This design was run with modified .lib files in place of the original ASAP7 PDK's. Gate delays, capacitances and power were changed (see the excerpt below), so these are not the results of the original ASAP7. The PDK's .lef, .gds and wire RC files are unchanged.

`config.mk`:
```
export PLATFORM = asap7
export DESIGN_NAME = seg_decode_rx_flat
export DESIGN_NICKNAME = d
export VERILOG_FILES = /design/src/rtl/seg_decode_rx_pkg.sv /design/src/rtl/seg_decode_rx_if.sv /design/src/rtl/seg_decode_rx_sync.sv /design/src/rtl/seg_decode_rx.sv /design/src/flat_wrapper.sv
export SDC_FILE = /design/constraint.sdc
export NUM_CORES = 1
export LEC_CHECK = 0
export ABC_CLOCK_PERIOD_IN_PS = 365
export BUFFER_PORTS_ARGS = -buffer_cell BUFx2_ASAP7_75t_R
export CAP_MARGIN = 30
export CORE_ASPECT_RATIO = 0.9
export CORE_MARGIN = 2
export CORE_UTILIZATION = 40
export CORNER = TC
export DETAILED_ROUTE_END_ITERATION = 12
export PLACE_DENSITY = 0.72
export SYNTH_ARGS = -nofsm -noshare
export SYNTH_HDL_FRONTEND = slang
export SYNTH_SLANG_ARGS = --single-unit
export TC_NLDM_LIB_FILES = /design/modified/asap7sc7p5t_AO_RVT_TT_nldm_211120.lib /design/modified/asap7sc7p5t_INVBUF_RVT_TT_nldm_220122.lib /design/modified/asap7sc7p5t_OA_RVT_TT_nldm_211120.lib /design/modified/asap7sc7p5t_SIMPLE_RVT_TT_nldm_211120.lib /design/modified/asap7sc7p5t_SEQ_RVT_TT_nldm_220123.lib
```
`constraint.sdc`:
```
# times in ps, capacitances in fF
create_clock -name clk -period 365 [get_ports clk]
set_clock_uncertainty 20 [all_clocks]
set_input_delay 36.5 -clock clk [delete_from_list [all_inputs] [get_ports clk]]
set_output_delay 36.5 -clock clk [all_outputs]
set_load 10 [all_outputs]
```
`src/rtl/seg_decode_rx_pkg.sv`:
```
// Shared seven-segment constants, FSM state type and pattern decode lookup.
// Used by both the segment encoder and the receive-side decoder.
package seg_pkg;

    localparam logic [7:0] SEG_F     = 8'b10001110;
    localparam logic [7:0] SEG_1     = 8'b11111001;
    localparam logic [7:0] SEG_2     = 8'b10100100;
    localparam logic [7:0] SEG_3     = 8'b10110000;
    localparam logic [7:0] SEG_H     = 8'b10001001;
    localparam logic [7:0] SEG_BLANK = 8'hFF;

    localparam logic [2:0] CODE_F = 3'b000;
    localparam logic [2:0] CODE_1 = 3'b001;
    localparam logic [2:0] CODE_2 = 3'b010;
    localparam logic [2:0] CODE_3 = 3'b011;
    localparam logic [2:0] CODE_H = 3'b111;

    typedef enum logic [1:0] {IDLE, SETTLE, LOCKED} seg_state_e;

    typedef enum logic [1:0] {SYM_LEGAL, SYM_BLANK, SYM_INVALID} seg_kind_e;

    typedef struct packed {
        seg_kind_e  kind;
        logic [2:0] code;
    } seg_dec_t;

    function automatic seg_dec_t seg_decode(input logic [7:0] pat);
        seg_dec_t r;
        r.kind = SYM_LEGAL;
        r.code = CODE_F;
        case (pat)
            SEG_F:     r.code = CODE_F;
            SEG_1:     r.code = CODE_1;
            SEG_2:     r.code = CODE_2;
            SEG_3:     r.code = CODE_3;
            SEG_H:     r.code = CODE_H;
            SEG_BLANK: r.kind = SYM_BLANK;
            default:   r.kind = SYM_INVALID;
        endcase
        return r;
    endfunction

endpackage

```
`src/rtl/seg_decode_rx_if.sv`:
```
// Valid/ready symbol stream from the segment decoder to its consumer.
interface seg_decode_rx_if;
    logic [2:0] data;
    logic       data_valid;
    logic       data_ready;

    modport master (output data, output data_valid, input data_ready);
    modport slave  (input data, input data_valid, output data_ready);
endinterface

```
`src/rtl/seg_decode_rx_sync.sv`:
```
// Two-flop synchronizer for a bus of independent bits; resets to all ones
// so an idle (blank) active-low display reads as blank through reset.
module seg_sync #(
    parameter int unsigned WIDTH = 8
) (
    input  logic             clk,
    input  logic             rst_n,
    input  logic [WIDTH-1:0] i_d,
    output logic [WIDTH-1:0] o_q
);

    logic [WIDTH-1:0] r_meta;
    logic [WIDTH-1:0] r_sync;

    always_ff @(posedge clk or negedge rst_n) begin
        if (!rst_n) begin
            r_meta <= '1;
            r_sync <= '1;
        end else begin
            r_meta <= i_d;
            r_sync <= r_meta;
        end
    end

    assign o_q = r_sync;

endmodule

```
`src/rtl/seg_decode_rx.sv`:
```
// Seven-segment receive decoder: synchronize, debounce to a stable pattern,
// decode to a symbol code and hand each newly settled symbol to a consumer.
module seg_decode_rx
    import seg_pkg::*;
#(
    parameter int unsigned STABLE_CYCLES = 4
) (
    input  logic                  clk,
    input  logic                  rst_n,
    input  logic [7:0]            display,
    seg_decode_rx_if.master       bus,
    output logic                  err,
    output logic [7:0]            err_cnt,
    output logic                  ovf
);

    localparam int unsigned    CntW    = $clog2(STABLE_CYCLES + 1);
    localparam logic [CntW-1:0] CntOne  = CntW'(1);
    localparam logic [CntW-1:0] CntLast = CntW'(STABLE_CYCLES - 1);

    logic [7:0]      w_samp;
    seg_state_e      r_state, w_state_nx;
    logic [7:0]      r_cand, w_cand_nx;
    logic [CntW-1:0] r_cnt, w_cnt_nx;
    logic [7:0]      r_locked, w_locked_nx;
    logic            w_accept;
    logic [7:0]      w_acc_pat;
    seg_dec_t        w_dec;
    logic            w_new;
    logic            w_load;
    logic            w_bad;
    logic            w_xfer;

    logic [2:0]      r_data;
    logic            r_valid;
    logic            r_err;
    logic [7:0]      r_err_cnt;
    logic            r_ovf;

    seg_sync #(
        .WIDTH (8)
    ) u_sync (
        .clk   (clk),
        .rst_n (rst_n),
        .i_d   (display),
        .o_q   (w_samp)
    );

    always_ff @(posedge clk or negedge rst_n) begin
        if (!rst_n) begin
            r_state  <= IDLE;
            r_cand   <= SEG_BLANK;
            r_cnt    <= '0;
            r_locked <= SEG_BLANK;
        end else begin
            r_state  <= w_state_nx;
            r_cand   <= w_cand_nx;
            r_cnt    <= w_cnt_nx;
            r_locked <= w_locked_nx;
        end
    end

    always_comb begin
        w_state_nx = r_state;
        w_cand_nx  = r_cand;
        w_cnt_nx   = r_cnt;
        w_accept   = 1'b0;
        w_acc_pat  = r_cand;
        unique case (r_state)
            IDLE: begin
                w_cand_nx = w_samp;
                w_cnt_nx  = CntOne;
                // A single-cycle stability window accepts the very first sample.
                if (STABLE_CYCLES == 1) begin
                    w_accept   = 1'b1;
                    w_acc_pat  = w_samp;
                    w_state_nx = LOCKED;
                end else begin
                    w_state_nx = SETTLE;
                end
            end
            SETTLE: begin
                if (w_samp != r_cand) begin
                    w_cand_nx = w_samp;
                    w_cnt_nx  = CntOne;
                end else if (r_cnt < CntLast) begin
                    w_cnt_nx = r_cnt + CntOne;
                end else begin
                    w_accept   = 1'b1;
                    w_state_nx = LOCKED;
                end
            end
            LOCKED: begin
                if (w_samp != r_locked) begin
                    w_cand_nx  = w_samp;
                    w_cnt_nx   = CntOne;
                    w_state_nx = SETTLE;
                end
            end
            default: w_state_nx = IDLE;
        endcase
    end

    // Only a change of the locked pattern produces output or an error.
    assign w_dec       = seg_decode(w_acc_pat);
    assign w_new       = w_accept && (w_acc_pat != r_locked);
    assign w_load      = w_new && (w_dec.kind == SYM_LEGAL);
    assign w_bad       = w_new && (w_dec.kind == SYM_INVALID);
    assign w_locked_nx = w_accept ? w_acc_pat : r_locked;
    assign w_xfer      = r_valid && bus.data_ready;

    always_ff @(posedge clk or negedge rst_n) begin
        if (!rst_n) begin
            r_data    <= '0;
            r_valid   <= 1'b0;
            r_err     <= 1'b0;
            r_err_cnt <= '0;
            r_ovf     <= 1'b0;
        end else begin
            r_err <= w_bad;
            if (w_bad && (r_err_cnt != 8'hFF)) begin
                r_err_cnt <= r_err_cnt + 8'd1;
            end
            if (w_load) begin
                // Full and not draining: keep the held symbol, drop the new one.
                if (r_valid && !bus.data_ready) begin
                    r_ovf <= 1'b1;
                end else begin
                    r_data  <= w_dec.code;
                    r_valid <= 1'b1;
                end
            end else if (w_xfer) begin
                r_valid <= 1'b0;
            end
        end
    end

    assign bus.data       = r_data;
    assign bus.data_valid = r_valid;
    assign err            = r_err;
    assign err_cnt        = r_err_cnt;
    assign ovf            = r_ovf;

endmodule

```
`src/flat_wrapper.sv`:
```
// flat-port wrapper written by rule: the top's interface ports become plain ports
module seg_decode_rx_flat import seg_pkg::*;
#(
    parameter int unsigned STABLE_CYCLES = 4
)
  (clk, rst_n, display, err, err_cnt, ovf, bus_data, bus_data_valid, bus_data_ready);
  seg_decode_rx_if bus_i ();
  input  logic clk;
  input  logic rst_n;
  input  logic [7:0] display;
  output logic err;
  output logic [7:0] err_cnt;
  output logic ovf;
  output wire logic [$bits(bus_i.data)-1:0] bus_data;
  output wire logic [$bits(bus_i.data_valid)-1:0] bus_data_valid;
  input wire logic [$bits(bus_i.data_ready)-1:0] bus_data_ready;
  assign bus_data = bus_i.data;
  assign bus_data_valid = bus_i.data_valid;
  assign bus_i.data_ready = bus_data_ready;
  seg_decode_rx #(.STABLE_CYCLES(STABLE_CYCLES)) u_core (.clk(clk), .rst_n(rst_n), .display(display), .bus(bus_i), .err(err), .err_cnt(err_cnt), .ovf(ovf));
endmodule
```
`asap7_excerpts/config.mk`:
```
# From asap7/config.mk (excerpt)
# The design's config.mk overrides what is set with ?=.
export DONT_USE_CELLS          = *x1p*_ASAP7* *xp*_ASAP7*
export DONT_USE_CELLS          += SDF* ICG*
export PLACE_DENSITY ?= 0.60
export MIN_ROUTING_LAYER       ?= M2
export MIN_CLK_ROUTING_LAYER   ?= M4
export MAX_ROUTING_LAYER       ?= M7
```
`asap7_excerpts/tech.lef`:
```
# From asap7/lef/asap7_tech_1x_201209.lef (excerpt)
LAYER M1
  TYPE ROUTING ;
  DIRECTION VERTICAL ;
  PITCH 0.036 ;
  WIDTH 0.018 ;
END M1
LAYER M2
  TYPE ROUTING ;
  DIRECTION HORIZONTAL ;
  WIDTH 0.018 ;
  PITCH 0.045 0.036 ;
END M2
LAYER M3
  TYPE ROUTING ;
  DIRECTION VERTICAL ;
  PITCH 0.036 ;
  WIDTH 0.018 ;
END M3
LAYER M4
  TYPE ROUTING ;
  DIRECTION HORIZONTAL ;
  PITCH 0.048 ;
  WIDTH 0.024 ;
END M4
LAYER M5
  TYPE ROUTING ;
  DIRECTION VERTICAL ;
  PITCH 0.048 ;
  WIDTH 0.024 ;
END M5
LAYER M6
  TYPE ROUTING ;
  DIRECTION HORIZONTAL ;
  PITCH 0.064 ;
  WIDTH 0.032 ;
END M6
LAYER M7
  TYPE ROUTING ;
  DIRECTION VERTICAL ;
  PITCH 0.064 ;
  WIDTH 0.032 ;
  TYPE ROUTING ;
  DIRECTION VERTICAL ;
END M7
# From asap7/lef/asap7sc7p5t_28_R_1x_220121a.lef (excerpt)
SITE asap7sc7p5t
  CLASS CORE ;
  SIZE 0.054 BY 0.270 ;
END asap7sc7p5t
```
`asap7_excerpts/setRC.tcl`:
```
# From asap7/setRC.tcl (excerpt)
# Resistance in kohm and capacitance in fF, per um of wire. Final timing uses extracted values instead.
set_layer_rc -layer M2 -resistance 4.62311E-02 -capacitance 1.84542E-01
set_layer_rc -layer M3 -resistance 3.63251E-02 -capacitance 1.53955E-01
set_layer_rc -layer M4 -resistance 2.03083E-02 -capacitance 1.89434E-01
set_layer_rc -layer M5 -resistance 1.93005E-02 -capacitance 1.71593E-01
set_layer_rc -layer M6 -resistance 1.18619E-02 -capacitance 1.76146E-01
set_layer_rc -layer M7 -resistance 1.25311E-02 -capacitance 1.47030E-01
set_wire_rc -signal -resistance 3.23151E-02 -capacitance 1.73323E-01
set_wire_rc -clock -resistance 5.13971E-02 -capacitance 1.44549E-01
```
`asap7_excerpts/modified/cells.lib`:
```
/* modified .lib (not the original values) */
/* An excerpt, not the whole library; the values are the modified ones that the flow read. Cells:
   for some kinds of gate, the type with the most total area after synthesis of run 1. It also
   covers part of the worst setup path after synthesis of run 1. Some of that path's arcs have their
   delay table, with only the index points near the path's slews and loads. Of an arc's conditions,
   only those that set its delay on the path are kept. Further tables are examples, with their first
   few index points only. All files have the units and conditions of the first. Everything else is
   left out. */
/* /design/modified/asap7sc7p5t_AO_RVT_TT_nldm_211120.lib (modified) */
library (asap7sc7p5t_AO_RVT_TT_nldm_211120) {
  delay_model : table_lookup;
  capacitive_load_unit (1,ff);
  leakage_power_unit : "1pW";
  time_unit : "1ps";
  voltage_unit : "1V";
  input_threshold_pct_fall : 50;
  input_threshold_pct_rise : 50;
  nom_voltage : 0.7;
  output_threshold_pct_fall : 50;
  output_threshold_pct_rise : 50;
  slew_lower_threshold_pct_fall : 10;
  slew_lower_threshold_pct_rise : 10;
  slew_upper_threshold_pct_fall : 90;
  slew_upper_threshold_pct_rise : 90;
  lu_table_template (delay_template_7x7_x1) {
    variable_1 : input_net_transition;
    variable_2 : total_output_net_capacitance;
  }
  cell (AOI21x1_ASAP7_75t_R) {
    area : 0.11664;
    leakage_power () {
      value : 112.994;
    }
    pin (Y) {
      direction : output;
      function : "(!A1 * !B) + (!A2 * !B)";
      timing () {
        related_pin : "A1";
        timing_sense : negative_unate;
        timing_type : combinational;
        cell_rise (delay_template_7x7_x1) {
          index_1 ("5, 10, 20");
          index_2 ("0.36, 0.72");
          values ( \
            "8.88191, 10.5429", \
            "10.2376, 11.8829", \
            "12.2605, 14.2411" \
          );
        }
      }
    }
    pin (A1) {
      direction : input;
      capacitance : 1.1904;
      rise_capacitance : 1.17575;
      fall_capacitance : 1.1904;
    }
    pin (A2) {
      direction : input;
      capacitance : 1.03072;
      rise_capacitance : 1.03072;
      fall_capacitance : 1.02984;
    }
    pin (B) {
      direction : input;
      capacitance : 1.21378;
      rise_capacitance : 1.21378;
      fall_capacitance : 1.21167;
    }
  }
}
/* /design/modified/asap7sc7p5t_INVBUF_RVT_TT_nldm_220122.lib (modified) */
library (asap7sc7p5t_INVBUF_RVT_TT_nldm_211120) {
  lu_table_template (delay_template_7x7_x1) {
    variable_1 : input_net_transition;
    variable_2 : total_output_net_capacitance;
  }
  power_lut_template (power_template_7x7_x1) {
    variable_1 : input_transition_time;
    variable_2 : total_output_net_capacitance;
  }
  cell (BUFx6f_ASAP7_75t_R) {
    area : 0.1458;
    leakage_power () {
      value : 368.345;
    }
    pin (Y) {
      direction : output;
      function : "A";
      timing () {
        related_pin : "A";
        timing_sense : positive_unate;
        timing_type : combinational;
        cell_rise (delay_template_7x7_x1) {
          index_1 ("5, 10, 20, 40");
          index_2 ("2.88, 5.76, 11.52, 23.04");
          values ( \
            "10.8698, 12.6617, 15.8085, 21.6895", \
            "12.1507, 13.9389, 17.0903, 22.9708", \
            "14.5969, 16.3778, 19.5161, 25.3913", \
            "18.2856, 20.1211, 23.2939, 29.1985" \
          );
        }
      }
    }
    pin (A) {
      direction : input;
      capacitance : 1.2991;
      rise_capacitance : 1.29783;
      fall_capacitance : 1.2991;
    }
  }
  cell (INVx1_ASAP7_75t_R) {
    area : 0.04374;
    leakage_power () {
      value : 40.4155;
    }
    pin (Y) {
      direction : output;
      function : "!A";
      timing () {
        related_pin : "A";
        timing_sense : negative_unate;
        timing_type : combinational;
        cell_rise (delay_template_7x7_x1) {
          index_1 ("5, 10, 20");
          index_2 ("0.72, 1.44");
          values ( \
            "9.04837, 12.892", \
            "11.3962, 15.2168", \
            "15.1871, 20.0019" \
          );
        }
      }
      internal_power () {
        related_pin : "A";
        rise_power (power_template_7x7_x1) {
          index_1 ("5, 10");
          index_2 ("0.72, 1.44");
          values ( \
            "0.156833, 0.160937", \
            "0.149946, 0.153817" \
          );
        }
      }
    }
    pin (A) {
      direction : input;
      capacitance : 0.650924;
      rise_capacitance : 0.650924;
      fall_capacitance : 0.650629;
    }
  }
}
/* /design/modified/asap7sc7p5t_OA_RVT_TT_nldm_211120.lib (modified) */
library (asap7sc7p5t_OA_RVT_TT_nldm_211120) {
  lu_table_template (delay_template_7x7_x1) {
    variable_1 : input_net_transition;
    variable_2 : total_output_net_capacitance;
  }
  cell (OA211x2_ASAP7_75t_R) {
    area : 0.11664;
    pin (Y) {
      direction : output;
      function : "(A1 * B * C) + (A2 * B * C)";
      timing () {
        related_pin : "B";
        timing_sense : positive_unate;
        timing_type : combinational;
        when : "(A1 * !A2 * C)";
        cell_rise (delay_template_7x7_x1) {
          index_1 ("10, 20");
          index_2 ("1.44, 2.88, 5.76");
          values ( \
            "22.2461, 25.5183, 30.987", \
            "24.1356, 27.4062, 32.8695" \
          );
        }
      }
    }
    pin (A1) {
      direction : input;
      capacitance : 0.517378;
      rise_capacitance : 0.51211;
      fall_capacitance : 0.517378;
    }
    pin (A2) {
      direction : input;
      capacitance : 0.547922;
      rise_capacitance : 0.54765;
      fall_capacitance : 0.547922;
    }
    pin (B) {
      direction : input;
      capacitance : 0.417441;
      rise_capacitance : 0.417441;
      fall_capacitance : 0.410802;
    }
    pin (C) {
      direction : input;
      capacitance : 0.428721;
      rise_capacitance : 0.428721;
      fall_capacitance : 0.419607;
    }
  }
  cell (OA21x2_ASAP7_75t_R) {
    area : 0.10206;
    leakage_power () {
      value : 183.157;
    }
    pin (Y) {
      direction : output;
      function : "(A1 * B) + (A2 * B)";
    }
    pin (A1) {
      direction : input;
      capacitance : 0.587965;
      rise_capacitance : 0.579974;
      fall_capacitance : 0.587965;
    }
    pin (A2) {
      direction : input;
      capacitance : 0.619984;
      rise_capacitance : 0.618959;
      fall_capacitance : 0.619984;
    }
    pin (B) {
      direction : input;
      capacitance : 0.607013;
      rise_capacitance : 0.607013;
      fall_capacitance : 0.599018;
    }
  }
}
/* /design/modified/asap7sc7p5t_SIMPLE_RVT_TT_nldm_211120.lib (modified) */
library (asap7sc7p5t_SIMPLE_RVT_TT_nldm_211120) {
  lu_table_template (delay_template_7x7_x1) {
    variable_1 : input_net_transition;
    variable_2 : total_output_net_capacitance;
  }
  power_lut_template (power_template_7x7_x1) {
    variable_1 : input_transition_time;
    variable_2 : total_output_net_capacitance;
  }
  cell (AND2x2_ASAP7_75t_R) {
    area : 0.08748;
    leakage_power () {
      value : 83.8802;
    }
    pin (Y) {
      direction : output;
      function : "(A * B)";
    }
    pin (A) {
      direction : input;
      capacitance : 0.662157;
      rise_capacitance : 0.662157;
      fall_capacitance : 0.644041;
    }
    pin (B) {
      direction : input;
      capacitance : 0.721061;
      rise_capacitance : 0.720654;
      fall_capacitance : 0.721061;
    }
  }
  cell (AND3x4_ASAP7_75t_R) {
    area : 0.20412;
    pin (Y) {
      direction : output;
      function : "(A * B * C)";
      timing () {
        related_pin : "B";
        timing_sense : positive_unate;
        timing_type : combinational;
        cell_rise (delay_template_7x7_x1) {
          index_1 ("20, 40");
          index_2 ("2.88, 5.76, 11.52");
          values ( \
            "32.3176, 36.6991, 43.9977", \
            "36.909, 41.3069, 48.7098" \
          );
        }
      }
    }
    pin (A) {
      direction : input;
      capacitance : 1.36303;
      rise_capacitance : 1.36109;
      fall_capacitance : 1.36303;
    }
    pin (B) {
      direction : input;
      capacitance : 1.30539;
      rise_capacitance : 1.30539;
      fall_capacitance : 1.25543;
    }
    pin (C) {
      direction : input;
      capacitance : 1.34916;
      rise_capacitance : 1.34916;
      fall_capacitance : 1.29775;
    }
  }
  cell (AND4x2_ASAP7_75t_R) {
    area : 0.11664;
    pin (Y) {
      direction : output;
      function : "(A * B * C * D)";
      timing () {
        related_pin : "D";
        timing_sense : positive_unate;
        timing_type : combinational;
        cell_rise (delay_template_7x7_x1) {
          index_1 ("10, 20, 40, 80");
          index_2 ("2.88, 5.76, 11.52");
          values ( \
            "43.1876, 51.1603, 64.74", \
            "44.841, 52.8176, 66.3632", \
            "47.6993, 55.6716, 69.2127", \
            "52.3179, 60.4485, 74.1986" \
          );
        }
      }
    }
    pin (A) {
      direction : input;
      capacitance : 0.81392;
      rise_capacitance : 0.812594;
      fall_capacitance : 0.81392;
    }
    pin (B) {
      direction : input;
      capacitance : 0.755082;
      rise_capacitance : 0.755082;
      fall_capacitance : 0.740104;
    }
    pin (C) {
      direction : input;
      capacitance : 0.751696;
      rise_capacitance : 0.751696;
      fall_capacitance : 0.734915;
    }
    pin (D) {
      direction : input;
      capacitance : 0.775168;
      rise_capacitance : 0.775168;
      fall_capacitance : 0.757785;
    }
  }
  cell (NAND2x1_ASAP7_75t_R) {
    area : 0.08748;
    leakage_power () {
      value : 47.4425;
    }
    pin (Y) {
      direction : output;
      function : "(!A) + (!B)";
      timing () {
        related_pin : "A";
        timing_sense : negative_unate;
        timing_type : combinational;
        cell_rise (delay_template_7x7_x1) {
          index_1 ("5, 10");
          index_2 ("0.72, 1.44");
          values ( \
            "8.09414, 10.4062", \
            "9.43215, 11.8201" \
          );
        }
      }
    }
    pin (A) {
      direction : input;
      capacitance : 1.12881;
      rise_capacitance : 1.12881;
      fall_capacitance : 1.08753;
    }
    pin (B) {
      direction : input;
      capacitance : 1.12898;
      rise_capacitance : 1.12728;
      fall_capacitance : 1.12898;
    }
  }
  cell (NOR2x1_ASAP7_75t_R) {
    area : 0.08748;
    leakage_power () {
      value : 45.1345;
    }
    pin (Y) {
      direction : output;
      function : "(!A * !B)";
      timing () {
        related_pin : "A";
        timing_sense : negative_unate;
        timing_type : combinational;
        cell_rise (delay_template_7x7_x1) {
          index_1 ("5, 10, 20");
          index_2 ("0.72, 1.44");
          values ( \
            "10.2557, 13.356", \
            "11.9173, 15.042", \
            "14.5553, 18.0323" \
          );
        }
      }
    }
    pin (A) {
      direction : input;
      capacitance : 1.07146;
      rise_capacitance : 1.03121;
      fall_capacitance : 1.07146;
    }
    pin (B) {
      direction : input;
      capacitance : 1.08838;
      rise_capacitance : 1.08838;
      fall_capacitance : 1.08574;
    }
  }
  cell (OR4x2_ASAP7_75t_R) {
    area : 0.11664;
    leakage_power () {
      value : 126.275;
    }
    pin (Y) {
      direction : output;
      function : "(A) + (B) + (C) + (D)";
      timing () {
        related_pin : "A";
        timing_sense : positive_unate;
        timing_type : combinational;
        cell_rise (delay_template_7x7_x1) {
          index_1 ("5, 10, 20");
          index_2 ("1.44, 2.88, 5.76");
          values ( \
            "15.6352, 18.929, 24.9285", \
            "17.4155, 20.6486, 26.6732", \
            "20.7304, 23.9944, 29.998" \
          );
        }
      }
    }
    pin (A) {
      direction : input;
      capacitance : 0.600195;
      rise_capacitance : 0.600195;
      fall_capacitance : 0.599169;
    }
    pin (B) {
      direction : input;
      capacitance : 0.557093;
      rise_capacitance : 0.545257;
      fall_capacitance : 0.557093;
    }
    pin (C) {
      direction : input;
      capacitance : 0.553807;
      rise_capacitance : 0.542314;
      fall_capacitance : 0.553807;
    }
    pin (D) {
      direction : input;
      capacitance : 0.571395;
      rise_capacitance : 0.558969;
      fall_capacitance : 0.571395;
    }
  }
  cell (TIEHIx1_ASAP7_75t_R) {
    area : 0.04374;
    leakage_power () {
      value : 0.543636;
    }
    pin (H) {
      direction : output;
      function : "1";
    }
  }
  cell (XNOR2x1_ASAP7_75t_R) {
    area : 0.17496;
    pin (Y) {
      direction : output;
      function : "(A * B) + (!A * !B)";
      timing () {
        related_pin : "A";
        timing_sense : positive_unate;
        timing_type : combinational;
        when : "B";
        cell_rise (delay_template_7x7_x1) {
          index_1 ("40, 80, 160, 320");
          index_2 ("0.72, 1.44");
          values ( \
            "24.9934, 26.9094", \
            "31.272, 33.153", \
            "39.6477, 41.6927", \
            "50.5637, 53.0442" \
          );
        }
      }
      timing () {
        related_pin : "B";
        timing_sense : positive_unate;
        timing_type : combinational;
        when : "A";
        cell_rise (delay_template_7x7_x1) {
          index_1 ("10, 20, 40");
          index_2 ("0.72, 1.44, 2.88");
          values ( \
            "17.8446, 19.6524, 22.7418", \
            "19.8611, 21.626, 24.7246", \
            "23.1086, 24.951, 28.145" \
          );
        }
      }
    }
    pin (A) {
      direction : input;
      capacitance : 1.53476;
      rise_capacitance : 1.50122;
      fall_capacitance : 1.53476;
    }
    pin (B) {
      direction : input;
      capacitance : 1.53151;
      rise_capacitance : 1.52049;
      fall_capacitance : 1.53151;
    }
  }
  cell (XOR2x2_ASAP7_75t_R) {
    area : 0.16038;
    leakage_power () {
      value : 246.474;
    }
    pin (Y) {
      direction : output;
      function : "(A * !B) + (!A * B)";
      internal_power () {
        related_pin : "B";
        when : "!A";
        rise_power (power_template_7x7_x1) {
          index_1 ("5, 10, 20");
          index_2 ("1.44, 2.88");
          values ( \
            "0.148544, 0.15319", \
            "0.146442, 0.151344", \
            "0.144351, 0.148716" \
          );
        }
      }
    }
    pin (A) {
      direction : input;
      capacitance : 0.930045;
      rise_capacitance : 0.847538;
      fall_capacitance : 0.930045;
    }
    pin (B) {
      direction : input;
      capacitance : 0.981751;
      rise_capacitance : 0.981751;
      fall_capacitance : 0.97398;
    }
  }
}
/* /design/modified/asap7sc7p5t_SEQ_RVT_TT_nldm_220123.lib (modified) */
library (asap7sc7p5t_SEQ_RVT_TT_nldm_220123) {
  lu_table_template (delay_template_7x7) {
    variable_1 : input_net_transition;
    variable_2 : total_output_net_capacitance;
  }
  power_lut_template (passive_power_template_7x1) {
    variable_1 : input_transition_time;
  }
  cell (DFFASRHQNx1_ASAP7_75t_R) {
    area : 0.37908;
    leakage_power () {
      value : 282.784;
    }
    pin (QN) {
      direction : output;
      function : "IQN";
      timing () {
        related_pin : "CLK";
        timing_sense : non_unate;
        timing_type : rising_edge;
        cell_rise (delay_template_7x7) {
          index_1 ("5, 10");
          index_2 ("2.88, 5.76");
          values ( \
            "87.7522, 106.797", \
            "90.086, 109.132" \
          );
        }
      }
    }
    pin (CLK) {
      direction : input;
      capacitance : 0.652688;
      rise_capacitance : 0.652688;
      fall_capacitance : 0.650145;
      internal_power () {
        when : "(!D * !RESETN * !SETN * !QN)";
        rise_power (passive_power_template_7x1) {
          index_1 ("5, 10");
          values ( \
            "0.288375, 0.285237" \
          );
        }
      }
    }
    pin (D) {
      direction : input;
      capacitance : 0.791967;
      rise_capacitance : 0.791967;
      fall_capacitance : 0.787845;
    }
    pin (RESETN) {
      direction : input;
      capacitance : 1.0431;
      rise_capacitance : 1.0431;
      fall_capacitance : 1.03963;
    }
    pin (SETN) {
      direction : input;
      capacitance : 1.52202;
      rise_capacitance : 1.51891;
      fall_capacitance : 1.52202;
    }
    ff (IQN,IQNN) {
      clear : "!SETN";
      clocked_on : "CLK";
      next_state : "!D";
      preset : "!RESETN";
    }
  }
}
```
(results with the modified .lib)
== Cells and area after synthesis of run 1, for the excerpt's cell types ==
Cells by type
  DFFASRHQNx1: count 51, total area 19.333 µm²
  XOR2x2: count 17, total area 2.726 µm²
  XNOR2x1: count 9, total area 1.575 µm²
  INVx1: count 32, total area 1.400 µm²
  NAND2x1: count 14, total area 1.225 µm²
  OA21x2: count 12, total area 1.225 µm²
  AOI21x1: count 10, total area 1.166 µm²
  AND2x2: count 10, total area 0.875 µm²
  BUFx6f: count 5, total area 0.729 µm²
  NOR2x1: count 7, total area 0.612 µm²
  AND4x2: count 5, total area 0.583 µm²
  OR4x2: count 4, total area 0.467 µm²
  OA211x2: count 3, total area 0.350 µm²
  AND3x4: count 1, total area 0.204 µm²
  TIEHIx1: count 1, total area 0.044 µm²
  other types (21): count 42, total area 4.768 µm²
  total: count 223, total area 37.281 µm²

== Cell delays on the worst setup path before layout of run 1 ==
Ideal clock, no wire load.
Start of the path
  path kind: register -> register
  clock arrival at the launching flip-flop: 0.0 ps
Arc by arc
  DFFASRHQNx1: arc CLK to QN, edges rise to rise, input slew 0.0 ps, fanout 6, load capacitance 5.28 fF, cell delay 101.3 ps, arrival at the output 101.3 ps
  XNOR2x1: arc A to Y, edges rise to rise, input slew 80.0 ps, fanout 1, load capacitance 0.78 fF, cell delay 31.4 ps, arrival at the output 132.7 ps
  AND4x2: arc D to Y, edges rise to rise, input slew 24.7 ps, fanout 3, load capacitance 3.06 fF, cell delay 46.0 ps, arrival at the output 178.8 ps
  AND3x4: arc B to Y, edges rise to rise, input slew 25.2 ps, fanout 7, load capacitance 4.52 fF, cell delay 36.0 ps, arrival at the output 214.8 ps
  OA211x2: arc B to Y, edges rise to rise, input slew 19.0 ps, fanout 1, load capacitance 1.30 fF, cell delay 23.6 ps, arrival at the output 238.4 ps
  BUFx6f: arc A to Y, edges rise to rise, input slew 11.1 ps, fanout 7, load capacitance 6.11 fF, cell delay 14.4 ps, arrival at the output 252.8 ps
  AND5x2: arc E to Y, edges rise to rise, input slew 9.8 ps, fanout 1, load capacitance 1.52 fF, cell delay 42.8 ps, arrival at the output 295.5 ps
  XNOR2x1: arc B to Y, edges rise to rise, input slew 19.8 ps, fanout 1, load capacitance 0.79 fF, cell delay 20.0 ps, arrival at the output 315.5 ps
End of the path
  data arrival time: 315.5 ps
  data required time: 306.9 ps
  path slack: -8.6 ps

(results with the modified .lib)
==> results of run 1 <==
[layout make-up]
cell class / instances / area share (%)
flip-flops and latches: 51 / 38.06
multi-input cells: 130 / 30.42
repair buffers: 110 / 17.54
tie cells: 51 / 4.392
well taps: 66 / 3.789
inverters: 33 / 2.899
clock buffers: 6 / 1.579
clock inverters: 2 / 1.320
[synthesized netlist by cell type, types with 5 or more instances]
library cell  count  area, sq um
NOR2x1            7       0.6124
XOR2x2           17        2.726
AND3x1            5       0.4374
XNOR2x1           9        1.575
DFFASRHQNx1      51        19.33
OA21x2           12        1.225
XNOR2x2           5       0.8019
INVx1            32        1.400
AOI21x1          10        1.166
AND2x2           10       0.8748
AND4x2            5       0.5832
BUFx6f            5       0.7290
NAND2x1          14        1.225
[per-stage QoR]
stage | instance area, sq um | std cells | worst slack, ps
3_3_place_gp | 45.48 | 389 | 16.43
3_5_place_dp | 45.48 | 389 | 12.70
6_report | 50.80 | 449 | 2.764
2_1_floorplan | 39.47 | 273 | -4.031
4_1_cts | 50.52 | 446 | 6.726
5_1_grt | 50.80 | 449 | -3.029
[cells by family (layout without fill, tap and decap cells)]
family	count (synthesis)	after routing	synth area share, %
AND/OR/NAND/NOR	62	62	16.74
buffers and inverters	41	151	6.570
XOR/XNOR	31	31	13.69
AO/OA/AOI/OAI	37	37	11.03
other	1	51	0.1173
flip-flops	51	51	51.86
[cell usage in the layout (no fill, tap or decap), drive strengths merged, types with 2 or more instances in the layout]
| cell | instances |
|---|---|
| AO22 | 2 |
| TIEHI | 51 |
| AND3 | 7 |
| AO21 | 5 |
| OAI21 | 2 |
| OA211 | 3 |
| OR4 | 7 |
| NAND2 | 14 |
| OA21 | 12 |
| AOI21 | 10 |
| AND5 | 3 |
| OR2 | 4 |
| XNOR2 | 14 |
| DFFASRHQN | 51 |
| BUF | 116 |
| XOR2 | 17 |
| AND4 | 7 |
| CKINVDC | 2 |
| NOR2 | 8 |
| AND2 | 10 |
| INV | 33 |
[worst max path at each step]
stage	to	start	cells past startpoint
2_1_floorplan	u_core.err_cnt[6]	u_core.r_cand[4]	7
3_3_place_gp	u_core.err_cnt[6]	u_core.r_cand[0]	6
3_5_place_dp	u_core.err_cnt[6]	u_core.r_cand[7]	7
4_1_cts	u_core.err_cnt[6]	u_core.r_cand[7]	7
5_1_grt	u_core.err_cnt[0]	u_core.r_cand[7]	7
6_report	u_core.err_cnt[6]	u_core.r_cand[0]	6
[per-layer routing]
| metal | global-route usage [%] | vias to the layer above | part of all wire, % |
|---|---|---|---|
| M4 | 1.656 | 18 | 8.9 |
| M3 | 9.032 | 115 | 50 |
| M6 | 0 | 0 | 0 |
| M7 | 0 | - | 0 |
| M1 | - | 976 | - |
| M5 | 0.7669 | 0 | 1.5 |
| M2 | 11.27 | 1427 | 40 |
[worst max-delay path, stage by stage, from the launching register on]
cell and delay (ps):
DFFASRHQNx1 109, XNOR2x2 34, AND4x2 42, AND3x4 31, OA211x2 32, AND5x2 46, XNOR2x1 20
[report_power, final]
| group | internal, uW | switching, uW |
|---|---|---|
| logic | 21.5 | 24.9 |
| clock network | 44.7 | 75.5 |
| registers | 122 | 2.42 |
[registers in the layout (all words and copies together) (netlist names)]
name	flops
u_core.ovf	1
u_core.err	1
u_core.bus.data	3
u_core.r_state	2
u_core.u_sync.o_q	8
u_core.r_locked	8
u_core.u_sync.r_meta	8
u_core.err_cnt	8
u_core.bus.data_valid	1
u_core.r_cnt	3
u_core.r_cand	8
[what timing repair did]
item | CTS | global route
endpoints found under the setup margin | 0 | 3
hold endpoints to repair | 35 | 0
gates resized for setup | 0 | 1
setup buffers | 0 | 3
hold buffers | 49 | 0
==> impl_metrics.yaml, run 1 <==
status:
  status: "finished, final reports clean"
yosys:
  ys_ff_latch: 51
  ys_types: 36
  synth_area_sq_um: 37.28
  synthFlopType: "DFFASRHQNx1"
  synthCells: 223
  syn_area_per_cell_sq_um: 0.1672
  async_flop_share_pct: 100.0
  synth_seq_area_share_pct: 51.86
  yosys_warnings: 1
setup_path:
  cp.arrival_ps: 366
  timing.rr.start: "u_core.r_cand[0]"
  worstRegToRegCells: 6
  crit_required_ps: 368
  critPathMaxFanout: 7
  crit_path_start_kind: "flip-flop"
  path_class: "reg2reg"
  ff2ff_setup_slack_ps: 3
  end_kind: "flip-flop"
  r2r_end: "u_core.err_cnt[6]"
sta:
  tightest_slew_ps: 112.3
  setup_viol: 0
  hold_slack_ps: 0.9687
  final_hold_viol_count: 0
  fin_crit_sh_pct: 99.24
  fmax_mhz: 2761
  max-slew-margin-rel_pct: 64.89
  post-route-min-period_ps: 362.2
  setup_tns_ps: 0
  maxSlewViolCount: 0
floorplanning:
  dieArea_sq_um: 186.5
  die_h_um: 13.16
  coreArea_sq_um: 89.97
  io_pins: 25
  std_cell_rows: 33
  die_w_um: 14.18
  start_util_pct: 41.44
final_layout:
  fillers: 430
  antenna_cells: 0
  ff_latch_area_sq_um: 19.33
  multi_input_area_sq_um: 15.45
  area_delta_synth_final_pct: 36.25
  post-route-util_pct: 56.46
  nets: 393
  drive_above_1_share_pct: 48.83
clock_tree:
  cts.sinks: 51
  cts_made_buffers: 5
  cts_tree: "built"
  max-clock-path-buffers: 2
  clk_pin_slew_worst_paths_ps: 50
  htree_levels: 2
  root_buffer: "BUFx2"
  insertion_delay_ps: 49
grt:
  grt_pass1_wl_um: 1149
  track_usage_pct: 4.660
  grt_start_max_net_pins: 25
  grt_pass1_vias: 2381
  grt.overflow.total: 0
route:
  antenna_left: 0
  wl_um: 689
  wl_m3_um: 343
  routed-wl-m4_um: 61
  drc: 0
  wl_per_cell_um: 1.535
  dr.first_iter.drc_count: 76
  avgViaCountPerCell: 5.648
  wirelength_m2_um: 273
  dr.pass1.iters: 2
  vias: 2536
place:
  numPortBuffers: 24
  place_congestion: 0.5764
  dp_hpwl_um: 492.3
hold_path:
  min_path_type: "in2async"
run:
  maxCapViolCount: 0
pwr:
  p_total_uw: 291.1
  vdd_ir_drop_max_uv: 2248
  leakagePower_uw: 0.03476
  p_per_area_nw_per_um2: 5731
Power figures use the tool's default switching activity.
==> run 2: changes to the inputs <==
--- a/config.mk
+++ b/config.mk
@@ -13,6 +13,7 @@
 export CORE_UTILIZATION = 40
 export CORNER = TC
 export DETAILED_ROUTE_END_ITERATION = 12
+export MAX_ROUTING_LAYER = M5
 export PLACE_DENSITY = 0.72
 export SYNTH_ARGS = -nofsm -noshare
 export SYNTH_HDL_FRONTEND = slang
(results with the modified .lib)
==> run 2 against run 1 <==
The run now ends with hold timing unresolved. First-iteration DRC count grew 55%. Fmax grew 1.4%. Setup slack gained 5.1 ps. Via count shrank 1.0%. Die area is the same. Power shrank 0.23%. Hold slack lost 1.1 ps. Final area grew 0.32%. Register-to-register slack gained 5 ps. Critical path type unchanged. Largest power group unchanged.
==> impl_metrics.yaml, run 2 (synthesis results as in run 1) <==
floorplanning:
  die_h_um: 13.16
  io_pins: 25
  start_util_pct: 41.44
  std_cell_rows: 33
  coreArea_sq_um: 89.97
  die_w_um: 14.18
  dieArea_sq_um: 186.5
route:
  dr.pass1.iters: 4
  avgViaCountPerCell: 5.565
  wl_um: 679
  antenna_left: 0
  wl_per_cell_um: 1.506
  routed-wl-m4_um: 56
  wl_m3_um: 329
  vias: 2510
  dr.first_iter.drc_count: 118
  drc: 0
  wirelength_m2_um: 279
setup_path:
  timing.rr.start: "u_core.r_cand[7]"
  critPathMaxFanout: 7
  cp_cell_sequence: "BUFx3 -> XNOR2x2 -> AND4x2 -> AND3x4 -> OA211x2 -> AND5x2 -> XNOR2x1"
  slowest_delay_ps: 95
  cp.arrival_ps: 361
  cp-startpoint: "u_core.r_cand[7]"
  cp_slowest_cell: "DFFASRHQNx1"
  path_class: "reg2reg"
  crit_path_start_kind: "flip-flop"
  end_kind: "flip-flop"
  crit_required_ps: 369
sta:
  finalWorstSetupSlack_ps: 7.815
  fin_crit_sh_pct: 97.86
  max-slew-margin-rel_pct: 65.99
  setup_viol: 0
  post-route-min-period_ps: 357.2
  hold_slack_ps: -0.1792
  fmax_mhz: 2800
  tightest_slew_ps: 108.8
  maxSlewViolCount: 0
  final_hold_viol_count: 1
clock_tree:
  insertion_delay_ps: 50
  cts_tree: "built"
  clk_pin_slew_worst_paths_ps: 49
  max-clock-path-buffers: 2
  htree_levels: 2
  root_buffer: "BUFx2"
  cts.sinks: 51
  cts_made_buffers: 5
status:
  status: "complete, but fails checks"
  violations: "hold timing"
grt:
  track_usage_pct: 5.990
  grt.overflow.total: 0
  grt_pass1_wl_um: 1114
  grt_pass1_vias: 2351
  grt_start_max_net_pins: 25
final_layout:
  mostFrequentLayoutCell: "BUFx2"
  stdcell_area_sq_um: 50.96
  final_cell_mix: "BUFx2, DFFASRHQNx1, TIEHIx1"
  drive_above_1_share_pct: 49.09
  nets: 395
  area_delta_synth_final_pct: 36.68
  antenna_cells: 0
  post-route-util_pct: 56.64
place:
  dp_slack_ps: 12.22
  numPortBuffers: 24
  placed_area_sq_um: 45.48
  place_congestion: 0.6334
  dp_hpwl_um: 486.2
pwr:
  vdd_ir_drop_max_uv: 2271
  leakagePower_uw: 0.03497
  p_total_uw: 290.4
  p_per_area_nw_per_um2: 5699
hold_path:
  min_path_type: "in2async"
run:
  maxCapViolCount: 0
-- run 2: cell count changes in the layout (fill, tap and decap cells not counted), sizes merged --
cell	previous run	this run
BUF	116	118
-- run 2: where the power goes --
group	total [uW]	switching, uW	internal, uW
Clock	119	74.6	44.7
Combinational	46.9	25.0	21.8
Sequential	124	2.24	122
-- run 2: per-layer routing --
metal  global-route usage (%)  vias to the layer above  share of wire, %
M1                          -                      978                 -
M2                      11.04                     1392                41
M3                      8.842                      121                48
M4                      1.570                       19               8.2
M5                      1.001                        0               1.9
M6                          -                        0                 0
M7                          -                        -                 0
-- run 2: worst paths after layout --
path                            cells after the start               endpoint  slack (ps)
worst max-delay path                                7      u_core.err_cnt[6]           8
worst min-delay path                                6       u_core.r_cand[4]        -0.2
worst max register to register                      7      u_core.err_cnt[6]           8
worst min register to register                      1   u_core.u_sync.o_q[0]          41
max in group asynchronous                           7     u_core.bus.data[0]         261
min in group clk                                    5  u_core.bus.data_valid           3
-- run 2: worst max-delay path, delay by kind of cell (launching register included) --
family                 cells  cell delay [ps]
AND/OR/NAND/NOR            3              120
flip-flops                 1               95
XOR/XNOR                   2               44
AO/OA/AOI/OAI              1               33
buffers and inverters      1               20
-- run 2: layout make-up --
class                   instances  area (sq um)
fillers                       415         39.02
well taps                      66         1.925
multi-input cells             130         15.47
clock inverters                 2        0.6707
flip-flops and latches         51         19.33
tie cells                      51         2.231
clock buffers                   6        0.8019
inverters                      33         1.458
repair buffers                112         9.069
-- run 2: what timing repair did --
item | CTS | global route
gates resized for setup | 0 | 1
setup endpoints to repair | 0 | 7
setup buffers | 0 | 4
endpoints found under the hold margin | 35 | 1
hold buffers | 49 | 1
-- run 2: stage by stage --
stage          instances  setup TNS (ps)
2_1_floorplan        273          -4.038
3_3_place_gp         389               0
3_5_place_dp         389               0
4_1_cts              446               0
5_1_grt              451          -1.410
6_report             451               0
